[src/rtl/stream_src_pkg.sv]
`default_nettype none
// ============================================================================
//  Module      : stream_src_pkg
//  Description : Shared types and constants for the LFSR stream source.
//  Revision    : 1.0  initial release
// ============================================================================
package stream_src_pkg;

    typedef enum logic [1:0] {
        IDLE = 2'd0,
        RUN  = 2'd1,
        FIN  = 2'd2
    } state_t;

    // Galois feedback mask for taps 32,22,2,1
    localparam logic [31:0] LFSR_POLY = 32'h80200003;

    function automatic logic [31:0] seed_of(input logic [31:0] base, input int unsigned k);
        return base + 32'(k);
    endfunction

endpackage
`default_nettype wire

[src/rtl/stream_fifo_source_if.sv]
`default_nettype none
// ============================================================================
//  Module      : stream_fifo_source_if
//  Description : Run control plus per-lane ap_fifo read-side stream bundle.
//  Revision    : 1.0  initial release
// ============================================================================
interface stream_fifo_source_if #(
    parameter int N_LANES = 8,
    parameter int DATA_W  = 32,
    parameter int LEN_W   = 16
);
    logic                        start;
    logic [LEN_W-1:0]            len;
    logic                        busy;
    logic                        done;
    logic [N_LANES*DATA_W-1:0]   D_in_dout;
    logic [N_LANES-1:0]          D_in_empty_n;
    logic [N_LANES-1:0]          D_in_read;

    // master: controller/kernel side; slave: the stream source
    modport master (
        output start, len, D_in_read,
        input  busy, done, D_in_dout, D_in_empty_n
    );

    modport slave (
        input  start, len, D_in_read,
        output busy, done, D_in_dout, D_in_empty_n
    );
endinterface
`default_nettype wire

[src/rtl/stream_src_lane.sv]
`default_nettype none
// ============================================================================
//  Module      : stream_src_lane
//  Description : One stream lane: LFSR data, remaining word count, empty_n.
//  Revision    : 1.0  initial release
// ============================================================================
module stream_src_lane
    import stream_src_pkg::*;
#(
    parameter int                 DATA_W = 32,
    parameter int                 LEN_W  = 16,
    parameter logic [DATA_W-1:0]  SEED   = 1
) (
    input  wire logic              clk,
    input  wire logic              rst,
    input  wire logic              i_load,
    input  wire logic [LEN_W-1:0]  i_len,
    input  wire logic              i_rd,
    output logic      [DATA_W-1:0] o_dout,
    output logic                   o_empty_n,
    output logic                   o_drained
);

    localparam logic [DATA_W-1:0] c_poly = DATA_W'(LFSR_POLY);

    logic [DATA_W-1:0] lfsr_q,    lfsr_d;
    logic [LEN_W-1:0]  count_q,   count_d;
    logic              empty_n_q, empty_n_d;

    always_comb begin
        lfsr_d    = lfsr_q;
        count_d   = count_q;
        empty_n_d = empty_n_q;
        if (i_load) begin
            lfsr_d    = SEED;
            count_d   = i_len;
            empty_n_d = (i_len != '0);
        end else if (i_rd && empty_n_q) begin
            lfsr_d    = (lfsr_q >> 1) ^ (lfsr_q[0] ? c_poly : '0);
            count_d   = count_q - LEN_W'(1);
            empty_n_d = (count_q != LEN_W'(1));
        end
    end

    always_ff @(posedge clk) begin
        if (rst) begin
            lfsr_q    <= SEED;
            count_q   <= '0;
            empty_n_q <= 1'b0;
        end else begin
            lfsr_q    <= lfsr_d;
            count_q   <= count_d;
            empty_n_q <= empty_n_d;
        end
    end

    // Looks at the next count so the run can close on the final-read edge
    assign o_drained = (count_d == '0);
    assign o_dout    = lfsr_q;
    assign o_empty_n = empty_n_q;

endmodule
`default_nettype wire

[src/rtl/stream_fifo_source.sv]
`default_nettype none
// ============================================================================
//  Module      : stream_fifo_source
//  Description : LFSR-backed ap_fifo stimulus source for N kernel input lanes.
//  Revision    : 1.0  initial release
// ============================================================================
module stream_fifo_source
    import stream_src_pkg::*;
#(
    parameter int          N_LANES   = 8,
    parameter int          DATA_W    = 32,
    parameter int          LEN_W     = 16,
    parameter logic [31:0] SEED_BASE = 32'h00000001
) (
    input  wire logic            ap_clk,
    input  wire logic            ap_rst,
    stream_fifo_source_if.slave  bus
);

    state_t state_q;
    logic   busy_q;
    logic   done_q;

    logic                      w_load;
    logic [N_LANES-1:0]        w_drained;
    logic [N_LANES-1:0]        w_empty_n;
    logic [N_LANES*DATA_W-1:0] w_dout;

    // Only an idle source accepts a run; len is captured by the lanes here
    assign w_load = (state_q == IDLE) && bus.start && (bus.len != '0);

    for (genvar i = 0; i < N_LANES; i++) begin : g_lanes
        stream_src_lane #(
            .DATA_W (DATA_W),
            .LEN_W  (LEN_W),
            .SEED   (DATA_W'(seed_of(SEED_BASE, i)))
        ) u_lane (
            .clk       (ap_clk),
            .rst       (ap_rst),
            .i_load    (w_load),
            .i_len     (bus.len),
            .i_rd      (bus.D_in_read[i]),
            .o_dout    (w_dout[i*DATA_W +: DATA_W]),
            .o_empty_n (w_empty_n[i]),
            .o_drained (w_drained[i])
        );
    end

    always_ff @(posedge ap_clk) begin
        if (ap_rst) begin
            state_q <= IDLE;
            busy_q  <= 1'b0;
            done_q  <= 1'b0;
        end else begin
            done_q <= 1'b0;
            case (state_q)
                IDLE: begin
                    if (bus.start) begin
                        if (bus.len != '0) begin
                            state_q <= RUN;
                            busy_q  <= 1'b1;
                        end else begin
                            state_q <= FIN;
                            done_q  <= 1'b1;
                        end
                    end
                end
                RUN: begin
                    if (&w_drained) begin
                        state_q <= FIN;
                        busy_q  <= 1'b0;
                        done_q  <= 1'b1;
                    end
                end
                FIN:     state_q <= IDLE;
                default: state_q <= IDLE;
            endcase
        end
    end

    assign bus.busy         = busy_q;
    assign bus.done         = done_q;
    assign bus.D_in_dout    = w_dout;
    assign bus.D_in_empty_n = w_empty_n;

endmodule
`default_nettype wire

[src/flat_wrapper.sv]
// flat-port wrapper written by rule: the top's interface ports become plain ports
module stream_fifo_source_flat import stream_src_pkg::*;
#(
    parameter int          N_LANES   = 8,
    parameter int          DATA_W    = 32,
    parameter int          LEN_W     = 16,
    parameter logic [31:0] SEED_BASE = 32'h00000001
)
  (ap_clk, ap_rst, bus_start, bus_len, bus_D_in_read, bus_busy, bus_done, bus_D_in_dout, bus_D_in_empty_n);
  stream_fifo_source_if #(.N_LANES(N_LANES), .DATA_W(DATA_W), .LEN_W(LEN_W)) bus_i ();
  input  wire logic ap_clk;
  input  wire logic ap_rst;
  input wire logic [$bits(bus_i.start)-1:0] bus_start;
  input wire logic [$bits(bus_i.len)-1:0] bus_len;
  input wire logic [$bits(bus_i.D_in_read)-1:0] bus_D_in_read;
  output wire logic [$bits(bus_i.busy)-1:0] bus_busy;
  output wire logic [$bits(bus_i.done)-1:0] bus_done;
  output wire logic [$bits(bus_i.D_in_dout)-1:0] bus_D_in_dout;
  output wire logic [$bits(bus_i.D_in_empty_n)-1:0] bus_D_in_empty_n;
  assign bus_i.start = bus_start;
  assign bus_i.len = bus_len;
  assign bus_i.D_in_read = bus_D_in_read;
  assign bus_busy = bus_i.busy;
  assign bus_done = bus_i.done;
  assign bus_D_in_dout = bus_i.D_in_dout;
  assign bus_D_in_empty_n = bus_i.D_in_empty_n;
  stream_fifo_source #(.N_LANES(N_LANES), .DATA_W(DATA_W), .LEN_W(LEN_W), .SEED_BASE(SEED_BASE)) u_core (.ap_clk(ap_clk), .ap_rst(ap_rst), .bus(bus_i));
endmodule
[config.mk]
export PLATFORM = asap7
export DESIGN_NAME = stream_fifo_source_flat
export DESIGN_NICKNAME = d
export VERILOG_FILES = /design/src/rtl/stream_src_pkg.sv /design/src/rtl/stream_fifo_source_if.sv /design/src/rtl/stream_src_lane.sv /design/src/rtl/stream_fifo_source.sv /design/src/flat_wrapper.sv
export SDC_FILE = /design/constraint.sdc
export NUM_CORES = 1
export LEC_CHECK = 0
export BUFFER_PORTS_ARGS = -buffer_cell BUFx3_ASAP7_75t_R
export CORE_ASPECT_RATIO = 0.6
export CORE_UTILIZATION = 50
export CORNER = BC
export DETAILED_ROUTE_END_ITERATION = 10
export PLACE_DENSITY = 0.72
export SYNTH_ARGS = -nofsm -noshare
export SYNTH_HDL_FRONTEND = slang
export SYNTH_SLANG_ARGS = --single-unit
[constraint.sdc]
# times in ps, capacitances in fF
create_clock -name ap_clk -period 710 [get_ports ap_clk]
set_input_delay 142 -clock ap_clk [delete_from_list [all_inputs] [get_ports ap_clk]]
set_output_delay 142 -clock ap_clk [all_outputs]
set_load 2 [all_outputs]
Yosys cells after proc, flatten, opt, wreduce, memory -nomap -nowiden. Cells that the tools add are included.

Bits in registers: 396. RAM bits: 0. Bits of input ports: 27. Bits in read-only memories: 0. Logic and storage cells: 140. Memories kept: 0. Latch bits: 0.

Shifts and indexed selects: 0. Equal/unequal tests: 12. Order comparisons: 0. Bitwise gates (word level): 8. Div/mod/pow operators: 0. Mux-type cells: 52. Multipliers: 0. Add/subtract/negate cells: 8. Reduce and logical (&&, ||, !) cells: 33.

Operators by type and width (number): 16-bit two-way mux (16); 32-bit two-way mux (8); 31-bit by 32-bit XOR with 32-bit output (8); 16-bit logical NOT (8); 16-bit by 1-bit != test with 1-bit output (second input constant) (8); 16-bit by 1-bit subtractor with 16-bit output (second input constant) (8); 1-bit two-way mux (22); 2-bit nonzero test (9); 16-bit nonzero test (1); 1-bit logical AND (10); 8-bit AND reduction (1); 2-bit two-way mux (3); 2-bit != test (second input constant) (2); 1-bit one-hot mux with 2 select lines (2); 2-bit one-hot mux with 2 select lines (1); 4-bit AND reduction (1); 2-bit by 1-bit equality test with 1-bit output (second input constant) (1); 2-bit logical NOT (1); 2-bit by 1-bit != test with 1-bit output (second input constant) (1); 2-bit AND reduction (1); 2-bit OR reduction (1).

Depth between registers and ports, before layout. Gate-level depths: netlist of run 1.

Depth after elaboration: 8. Depth in mapped cells: 12.

By module. Synthesis of run 1 repeated with hierarchy kept, for this count alone.

Cell total of the unflattened synthesis: 2447. Area total of the unflattened synthesis: 310.496 sq um.

By module, submodules not included: stream_src_lane at u_core.g_lanes[3].u_lane ... (times used 2, cells each 302, area an instance 38.287 sq um); stream_src_lane at u_core.g_lanes[6].u_lane (times used 1, cells each 304, area an instance 38.550 sq um); stream_src_lane at u_core.g_lanes[5].u_lane (times used 1, cells each 304, area an instance 38.506 sq um); stream_src_lane at u_core.g_lanes[2].u_lane (times used 1, cells each 303, area an instance 38.491 sq um); stream_src_lane at u_core.g_lanes[0].u_lane (times used 1, cells each 301, area an instance 38.447 sq um); stream_src_lane at u_core.g_lanes[1].u_lane (times used 1, cells each 303, area an instance 38.447 sq um); stream_src_lane at u_core.g_lanes[4].u_lane (times used 1, cells each 302, area an instance 38.331 sq um); stream_fifo_source (times used 1, cells each 26, area an instance 3.149 sq um).

Worst setup path after synthesis of run 1. Ideal clock, no wire load.

Path kind: input to register. Start: input bus_len[7]. End: register u_core.done_q, in the netlist u_core.bus.done. Required time: 694.8 ps. Setup slack: 280.7 ps. Stages: 12. Buffers on the path: 3. Arrival: 414.0 ps. Path through: BUFx3 -> OR4x1 -> NOR3x1 -> AO21x1 -> BUFx3 -> BUFx3 -> AO31x2 -> AND4x1 -> AND5x1 -> AND4x1 -> AND4x1 -> OA211x2.

Word-level cells in the longest chain between the ends: 7. Elaborated cells on any way between the ends: 23.

RTL lines: start, declared (line flat_wrapper.sv:14) `input wire logic [$bits(bus_i.len)-1:0] bus_len;`; 16-bit nonzero test (line stream_fifo_source.sv:30, stream_fifo_source.sv:59); 1-bit logical AND (line stream_fifo_source.sv:30) `assign w_load = (state_q == IDLE) && bus.start && (bus.len != '0);`; 16-bit two-way mux (line stream_src_lane.sv:34) `if (i_load) begin`; 16-bit logical NOT (line stream_src_lane.sv:58) `assign o_drained = (count_d == '0);`; 8-bit AND reduction (line stream_fifo_source.sv:69) `if (&w_drained) begin`; 1-bit two-way mux (line stream_fifo_source.sv:69); 1-bit one-hot mux with 2 select lines * (line stream_fifo_source.sv:56) `case (state_q)`; end signal, assigned (line stream_fifo_source.sv:55) `done_q <= 1'b0;`; end signal, assigned (line stream_fifo_source.sv:64) `done_q <= 1'b1;`; end signal, assigned (line stream_fifo_source.sv:72) `done_q <= 1'b1;`; end, declared (line stream_fifo_source.sv:22) `logic done_q;`.

Mark *: on every way between the ends. The rest lies on a longest branch, timed or not. A chain may end at the register's enable or synchronous reset.

Final worst setup path of run 1.
Start: register u_core.g_lanes[5].u_lane.empty_n_q. End: register u_core.state_q[1].

Word-level cells in the longest chain between the ends: 7.

RTL lines: start, declared (line stream_src_lane.sv:28) `logic empty_n_q, empty_n_d;`; start signal, assigned (line stream_src_lane.sv:53) `empty_n_q <= empty_n_d;`; 1-bit logical AND (line stream_src_lane.sv:38) `end else if (i_rd && empty_n_q) begin`; 16-bit two-way mux (line stream_src_lane.sv:38); 16-bit two-way mux (line stream_src_lane.sv:34); 16-bit logical NOT (line stream_src_lane.sv:58); 8-bit AND reduction (line stream_fifo_source.sv:69); 2-bit by 1-bit != test with 1-bit output (no line); 2-bit AND reduction (no line); end signal, assigned (line stream_fifo_source.sv:70) `state_q <= FIN;`; end signal, assigned (line stream_fifo_source.sv:75) `FIN: state_q <= IDLE;`; end signal, assigned (line stream_fifo_source.sv:76) `default: state_q <= IDLE;`; end, declared (line stream_fifo_source.sv:20) `state_t state_q;`.

Every way passes these cells.

==> reports/results.ini, run 1 <==
[worst_setup_path]
r2r_setup_slack_ps=235
crit_required_ps=771
reg2reg_from=u_core.g_lanes[5].u_lane.o_empty_n
crit_path_end_kind=flop
r2r_cells=9
path_buf_inv=1
cp.arrival_ps=535
path_depth=9
worstSetupStartpointType=flop
r2r-end=u_core.state_q[1]
crit_chain=INVx1, NAND2x1, OR2x2, XNOR2x2, OA21x2, AND5x1, AND4x1, AND4x1, OA211x2
critPathMaxFanout=41
cp_slowest_cell=NAND2x1
critPathTopFamily=simple AND/OR/NAND/NOR gates
slowest_delay_ps=123
critPathMostFrequentCell=AND4x1
path_class=reg -> reg

[cts]
ctsHoldBuffers=0
cts_buffers=20
ctsResizeCount=0
cts-root-buf=BUFx8
clk_latency_ps=72
path_clk_slew_ps=15
clock_sinks=396
htree_num_levels=1
postCtsSetupBuffers=0
cts_tree=done
cts_buffer_depth=3

[worst_hold_path]
hold_start=u_core.g_lanes[7].u_lane.o_dout[3]
hold_end=u_core.g_lanes[7].u_lane.o_dout[3]
hp-class=reg -> reg
holdPathStages=2

[global_routing]
grt_pass1_vias=19195
track_usage=0.1192
grt-ovfl-total=0
grt_pass1_wl_mm=10.64
grt_max_degree=120

[layout]
syn_to_final_growth_pct=9.515
fin_util=0.5575
antennaDiodeCount=0
final_area_um2=317.8
num-nets-final=2431
final-instance-count-excl-fill=2587
drive_gt1_frac=0.3783

[synthesis]
syn_avg_cell_area_um2=0.1290
syn_inst=2250
synth-seq-cells=396
ys_seq_area_frac=0.3979
synth_nets=2277
yosysTopAreaCellShare=0.3979
synth_area_leader_cell=DFFHQNx1
ys_types=39
synth_commonest_cells=DFFHQNx1, INVx1, AO21x1, OA211x2, BUFx2
ys_top_cells_by_area=DFFHQNx1, OA211x2, AO21x1
synthArstFlopShare=0
synth_flop_cell=DFFHQNx1
yosysWarnings=1
syn_area_um2=290.2
synth.most_common_cell=DFFHQNx1

[floorplan]
dieArea_um2=684.0
die_h_um=20.66
start_util=0.5091
die_x_um=33.10
rows=68
ioPinCount=293
core_area_um2=570.1

[power]
power.total_mw=2.104
cellLeakagePower_nw=220.8
peakVddDrop_uv=2905
power.density_nw_per_um2=6618

[placement]
post-place-ws_ps=184.3
dp.cells=2553
hpwl_mm=5.129
place.gp.congestion=0.6654
portBuffers=292
dpl_cell_area_um2=309.4

[timing]
finalCritPeriodShare=0.6684
drv_slew=0
whs_ps=45.12
fin_ws_ps=235.4
hold_viol_final=0
maxSlewHeadroom=0.1507
setup_viol=0
period_needed_ps=474.6
clock_skew_ps=8.951
fmax_ghz=2.107
rsz0062_at_grt=no
tns_ps=0
tightest_slew_ps=271.8

[drt]
drt-vias-per-instance=8.510
post-route-drc-count=0
drt_iter0_markers=734
drt-pass1-iter-count=4
via_count=22016
routed_wl_mm=7.164
routedWlPerCell_um=2.769
antenna_left=0

[run_status]
status=finished clean

[flow_run]
max-cap-violations=0

-- layout by cell type, fill, tap and decap left out, drive strengths merged, types with 15 or more instances in the layout --
cell type	netlist	final
NAND2	67	67
OR3	42	42
AO21	297	297
OA31	29	29
AND5	44	44
BUF	173	336
AND2	99	99
XNOR2	75	75
OR4	21	21
DFFHQN	396	396
OR5	15	15
AND4	80	80
OA211	252	252
AND3	74	74
INV	332	335
XOR2	29	29
NOR2	59	59
AOI21	45	45
OA21	56	56
-- power breakdown --
group	switching [mW]	internal [mW]
Clock	0.297	0.328
Combinational	0.269	0.255
Sequential	0.0428	0.912
Total	0.608	1.50
-- state kept, by name, indices dropped and copies added (netlist names) --
name,count
u_core.bus.busy,1
u_core.bus.done,1
u_core.g_lanes.u_lane.count_q,128
u_core.g_lanes.u_lane.o_dout,256
u_core.state_q,2
u_core.g_lanes.u_lane.o_empty_n,8
-- cell families (layout without fill, tap and decap cells) --
| family | Yosys count | in the layout | share of synthesized area |
|---|---|---|---|
| simple gates | 526 | 526 | 0.1738 |
| xor+xnor | 104 | 104 | 0.05747 |
| compound gates | 719 | 719 | 0.2767 |
| flops | 396 | 396 | 0.3979 |
| buf+inv | 505 | 671 | 0.09419 |
-- tightest hold or removal path, stage by stage (launching register included) --
cell and delay [ps]:
DFFHQNx1 38, AO21x1 14, NAND2x1 5
-- how the worst max path moves through the flow --
stage	startpoint	to	slack (ps)
finish	u_core.g_lanes[5].u_lane.o_empty_n	u_core.state_q[1]	235
global route	u_core.g_lanes[5].u_lane.o_empty_n	u_core.state_q[1]	220
CTS	u_core.g_lanes[5].u_lane.o_empty_n	u_core.state_q[1]	244
detailed placement	bus_len[4]	u_core.state_q[0]	184
global placement	bus_len[4]	u_core.state_q[0]	189
floorplan	bus_len[7]	u_core.bus.done	281
-- area by class of cell --
| class | count | area (um2) |
|---|---|---|
| Clock inverter | 3 | 0.2187 |
| Timing Repair Buffer | 305 | 26.91 |
| Inverter | 332 | 14.52 |
| Clock buffer | 31 | 8.238 |
| Tap cell | 171 | 4.986 |
| Multi-Input combinational cell | 1349 | 147.5 |
| Sequential cell | 396 | 115.5 |
| Fill cell | 2917 | 252.2 |
-- per-layer routing --
metal / routed length (um) / global-route usage
M5: 235 / 0.02303
M3: 2966 / 0.2003
M7: 0 / 0
M2: 2856 / 0.3048
M4: 1094 / 0.06039
M6: 12 / 0.0009905
Power figures use the tool's default switching activity.
==> inputs of run 2 (changes only) <==
- ABC_AREA: default -> 1
- clock period: 710 -> 440 ps (I/O delays scaled with it)
==> run 2 against run 1 <==
Critical path depth decreased by 2. Flip-flop and latch count did not move. Sequential power grew 56%. Global-route usage decreased by 0.67 points. Combinational power increased by 40%. Sequential share of layout area fell by 2.8 points. Largest cell class unchanged.
==> reports/results.ini, run 2 <==
[timing]
setup_viol=0
fin_ws_ps=60.70
clock_skew_ps=7.781
maxSlewHeadroom=0.05905
finalCritPeriodShare=0.8620
rsz0062_at_grt=no
fmax_ghz=2.636
tns_ps=0
drv_slew=0
tightest_slew_ps=301.1
period_needed_ps=379.3
hold_viol_final=0

[synthesis]
synth_flop_cell=DFFHQNx1
syn_avg_cell_area_um2=0.1171
syn_area_um2=311.0
synthArstFlopShare=0
ys_seq_area_frac=0.3713
synth_area_leader_cell=DFFHQNx1
ys_top_cells_by_area=DFFHQNx1, NOR2x1, AND2x2
synth-seq-cells=396
synth_nets=2684
synth_commonest_cells=NOR2x1, DFFHQNx1, INVx1, AND2x2
yosysTopAreaCellShare=0.3713
yosysWarnings=1
ys_types=32
synth.most_common_cell=NOR2x1
syn_inst=2657

[drt]
routed_wl_mm=6.985
drt-vias-per-instance=7.009
post-route-drc-count=0
antenna_left=0
drt_iter0_markers=534
via_count=21490
routedWlPerCell_um=2.278
drt-pass1-iter-count=4

[worst_setup_path]
slowest_delay_ps=76
cp.arrival_ps=444
path_depth=7
r2r_cells=7
crit_required_ps=505
path_buf_inv=2
crit_path_end_kind=flop
path_class=reg -> reg
critPathMaxFanout=98
crit_chain=AND2x2, NAND2x1, AOI21x1, BUFx6f, NOR2x2, BUFx6f, OA211x2
critPathTopFamily=compound AO/OA/AOI/OAI gates
cp_slowest_cell=OA211x2
critPathMostFrequentCell=BUFx6f
worstSetupStartpointType=flop

[cts]
cts_tree=done
htree_num_levels=1
clock_sinks=396
cts-root-buf=BUFx8
path_clk_slew_ps=17
clk_latency_ps=70
cts_buffer_depth=3
ctsHoldBuffers=0
cts_buffers=20
ctsResizeCount=0
postCtsSetupBuffers=0

[layout]
final_area_um2=344.2
multi_input_area_um2=168.9
largest_reg_flops=256
num-nets-final=2901
layout_common_cells=NOR2x1, DFFHQNx1, INVx1
syn_to_final_growth_pct=10.67
final.fill_count=3227
antennaDiodeCount=0
seq_area_um2=115.5
drive_gt1_frac=0.2947
final-instance-count-excl-fill=3066
final_common_cell=NOR2x1

[floorplan]
ioPinCount=293
rows=71
die_h_um=21.32
die_x_um=34.20
core_area_um2=615.9
dieArea_um2=729.0
start_util=0.5049

[placement]
place.gp.congestion=0.6173
dp.cells=3030
dpl_cell_area_um2=335.2
portBuffers=292
hpwl_mm=5.321
post-place-ws_ps=28.94

[power]
cellLeakagePower_nw=237.2
peakVddDrop_uv=4489
power.density_nw_per_um2=9413

[global_routing]
grt-ovfl-total=0
grt_pass1_vias=19457
track_usage=0.1125
grt_max_degree=99
grt_pass1_wl_mm=10.53

[flow_run]
max-cap-violations=0

[worst_hold_path]
hp-class=reg -> reg
holdPathStages=2

[run_status]
status=finished clean

==> run 2: final timing paths <==
check / end / slack, ps / startpoint
hold / removal: u_core.g_lanes[3].u_lane.o_dout[2] / 44 / u_core.g_lanes[3].u_lane.o_dout[3]
hold reg to reg: u_core.g_lanes[3].u_lane.o_dout[2] / 44 / u_core.g_lanes[3].u_lane.o_dout[3]
setup reg to reg: u_core.g_lanes[4].u_lane.o_dout[1] / 61 / u_core.state_q[0]
setup / recovery: u_core.g_lanes[4].u_lane.o_dout[1] / 61 / u_core.state_q[0]
==> run 2: power by group <==
part	internal, mW	switching (mW)
sequential	1.42	0.0605
clock	0.533	0.491
combinational	0.275	0.455
==> run 2: area by class of cell <==
cell class	count	area share
flip-flops and latches	396	0.3355
clock buffers	29	0.02351
repair buffers	316	0.08235
clock inverters	7	0.002626
multi-input cells	1753	0.4907
inverters	387	0.05020
well taps	178	0.01508
==> run 2: worst min-delay path: cells and delay by family, from the launching register on <==
family / cells / cell delay, ps
and+or+nand+nor: 1 / 6
AOI/OAI and AO/OA: 1 / 18
DFF: 1 / 39
==> run 2: through the flow <==
| step | utilization | power, mW | hold WS [ps] |
|---|---|---|---|
| after floorplan | - | 2.163 | 47.00 |
| after global placement | 0.5442 | 2.249 | 44.87 |
| after detailed placement | 0.5442 | 2.253 | 45.60 |
| after CTS | 0.5588 | 3.247 | 42.97 |
| after global routing | 0.5588 | 3.312 | 44.44 |
| final | 0.5588 | 3.240 | 43.73 |
==> run 2: cells by family (layout without fill, tap and decap cells) <==
family                 Yosys count  after routing  share of synthesized area
AND/OR/NAND/NOR               1219           1219                     0.3571
XOR/XNOR                        75             75                    0.03868
AO/OA/AOI/OAI                  459            459                     0.1460
buffers and inverters          508            739                    0.08696
flip-flops                     396            396                     0.3713
==> run 2: layer usage <==
layer,GRT usage,share of wire,vias up,wire (um)
M5,0.01758,0.031,0,218
M1,-,-,8541,-
M6,0,0,0,0
M7,0,0,-,0
M3,0.2020,0.42,1337,2942
M4,0.05161,0.14,258,948
M2,0.2823,0.41,11354,2875
==> inputs of run 3 (changes only) <==
- CAP_MARGIN: default -> 20
- CORE_MARGIN: default -> 2
==> run 3 against run 2 <==
Worst setup slack better by 21 ps. Clock skew rose by 0.36 ps. Global-route usage down 1.5 points. First-iteration DRC count grew 14%. Critical path depth rose by 11. Cell area is 0.27% lower. Final cell count hardly changed. Clock-buffer cell count decreased by 2. Largest cell class unchanged. Largest power group unchanged.
==> reports/results.ini, run 3 (synthesis results as in run 2) <==
[run_status]
status=finished clean

[drt]
wl_m2_mm=2.879
wl_m3_mm=3.040
via_count=21260
post-route-drc-count=0
routed_wl_mm=7.087
drt-vias-per-instance=6.941
m4WireLength_um=850
routedWlPerCell_um=2.314
antenna_left=0
drt_iter0_markers=610
drt-pass1-iter-count=4

[timing]
drv_slew=0
tightest_slew_ps=207.0
setup_viol=0
rsz0062_at_grt=no
finalCritPeriodShare=0.8145
clock_skew_ps=8.145
period_needed_ps=358.4
fmax_ghz=2.790
tns_ps=0
hold_viol_final=0
maxSlewHeadroom=0.3531

[global_routing]
grt_max_degree=84
track_usage=0.09723
grt_pass1_wl_mm=10.63
grt-ovfl-total=0
grt_pass1_vias=19310

[placement]
hpwl_mm=5.473
place.gp.congestion=0.6052
portBuffers=292
dp.cells=3028

[worst_setup_path]
slowest_delay_ps=48
crit_required_ps=499
critPathTopFamily=simple AND/OR/NAND/NOR gates
worstSetupStartpointType=flop
reg2reg_from=u_core.state_q[0]
cp_slowest_cell=DFFHQNx1
crit_path_end_kind=flop
crit_chain=AND2x2, NAND2x1, AOI21x1, BUFx6f, INVx2, BUFx24, OAI21x1, OAI21x1, NOR2x1, NAND2x1, NOR2x1, NAND2x1, NOR2x1, NAND2x1, OAI21x1, NAND2x1, OAI21x1, AOI21x1
path_buf_inv=3
r2r_cells=18
critPathMostFrequentCell=NAND2x1
r2r_setup_slack_ps=82
cp.arrival_ps=417
path_class=reg -> reg
critPathMaxFanout=56
r2r-end=u_core.bus.busy

[layout]
syn_to_final_growth_pct=10.37
antennaDiodeCount=0
layout_common_cells=NOR2x1, DFFHQNx1, INVx1
final_common_cell=NOR2x1
final-instance-count-excl-fill=3063
largest_reg_flops=256
drive_gt1_frac=0.2944
num-nets-final=2901

[floorplan]
core_area_um2=607.3
start_util=0.5121
dieArea_um2=844.0
rows=70
ioPinCount=293
die_x_um=36.20
die_h_um=23.32

[cts]
cts-root-buf=BUFx8
ctsResizeCount=0
clk_latency_ps=71
ctsHoldBuffers=0
clock_sinks=396
cts_buffers=20
cts_buffer_depth=3
path_clk_slew_ps=17
postCtsSetupBuffers=0
htree_num_levels=1
cts_tree=done

[power]
p_int_mw=2.172
pwr-share-seq=0.469
power.density_nw_per_um2=9231
cellLeakagePower_nw=236.3
netSwitchingPower_uw=995.8
power.total_mw=3.168
pwr-share-clk=0.303
peakVddDrop_uv=4051
switching_share=0.3143
power_frac_comb=0.228

[worst_hold_path]
holdPathStages=4
hold_end=u_core.state_q[1]
hp-class=in -> reg
hold_start=bus_start

[flow_run]
max-cap-violations=0

-- run 3: cell types whose count changed in the layout (fill, tap and decap cells not counted), sizes merged --
cell  change
BUF       -2
INV       +1
-- run 3: per-layer routing --
layer / vias up / part of all wire / track usage
M1: 8540 / - / -
M2: 11269 / 0.41 / 0.2360
M3: 1212 / 0.43 / 0.1791
M4: 237 / 0.12 / 0.04049
M5: 2 / 0.045 / 0.01988
M6: 0 / 0 / 0
M7: - / 0 / 0
-- run 3: worst reg2reg max path, delay by kind of cell, from the launching register on --
kind	cells	stage delay (ps)
and+or+nand+nor	9	127
AOI/OAI and AO/OA	6	106
buffers and inverters	3	66
DFF	1	48
-- run 3: cell type report --
| class | instances | area [um2] |
|---|---|---|
| flip-flops and latches | 396 | 115.5 |
| inverters | 387 | 17.28 |
| well taps | 176 | 5.132 |
| repair buffers | 316 | 28.29 |
| multi-input cells | 1753 | 168.9 |
| fillers | 3146 | 264.0 |
| clock buffers | 27 | 7.261 |
| clock inverters | 8 | 0.9185 |
-- run 3: how the worst max path moves through the flow --
stage | end | startpoint | slack, ps | depth (start not counted)
after floorplan | u_core.bus.busy | bus_D_in_read[2] | 110 | 18
after global placement | u_core.bus.busy | bus_len[6] | 45 | 20
after detailed placement | u_core.bus.busy | bus_len[6] | 43 | 20
after CTS | u_core.bus.busy | u_core.g_lanes[4].u_lane.o_empty_n | 88 | 17
after global routing | u_core.bus.busy | u_core.g_lanes[4].u_lane.o_empty_n | 70 | 17
final | u_core.bus.busy | u_core.state_q[0] | 82 | 18
-- run 3: per-stage QoR --
stage	util	area, um2	setup WS [ps]	hold WS (ps)
6_report	0.5652	343.2	81.63	44.90
5_1_grt	0.5652	343.2	70.43	43.85
2_1_floorplan	-	311.0	110.1	47.00
3_3_place_gp	0.5518	335.1	45.28	44.54
4_1_cts	0.5652	343.2	87.81	40.03
3_5_place_dp	0.5518	335.1	43.21	45.71
-- run 3: power by group through the flow --
stage	Combinational, mW	Clock [mW]	Sequential (mW)
after CTS	0.720	0.970	1.49
after global routing	0.753	1.01	1.49
final	0.723	0.961	1.48
after floorplan	0.640	0	1.52
after detailed placement	0.717	0	1.53
after global placement	0.713	0	1.53
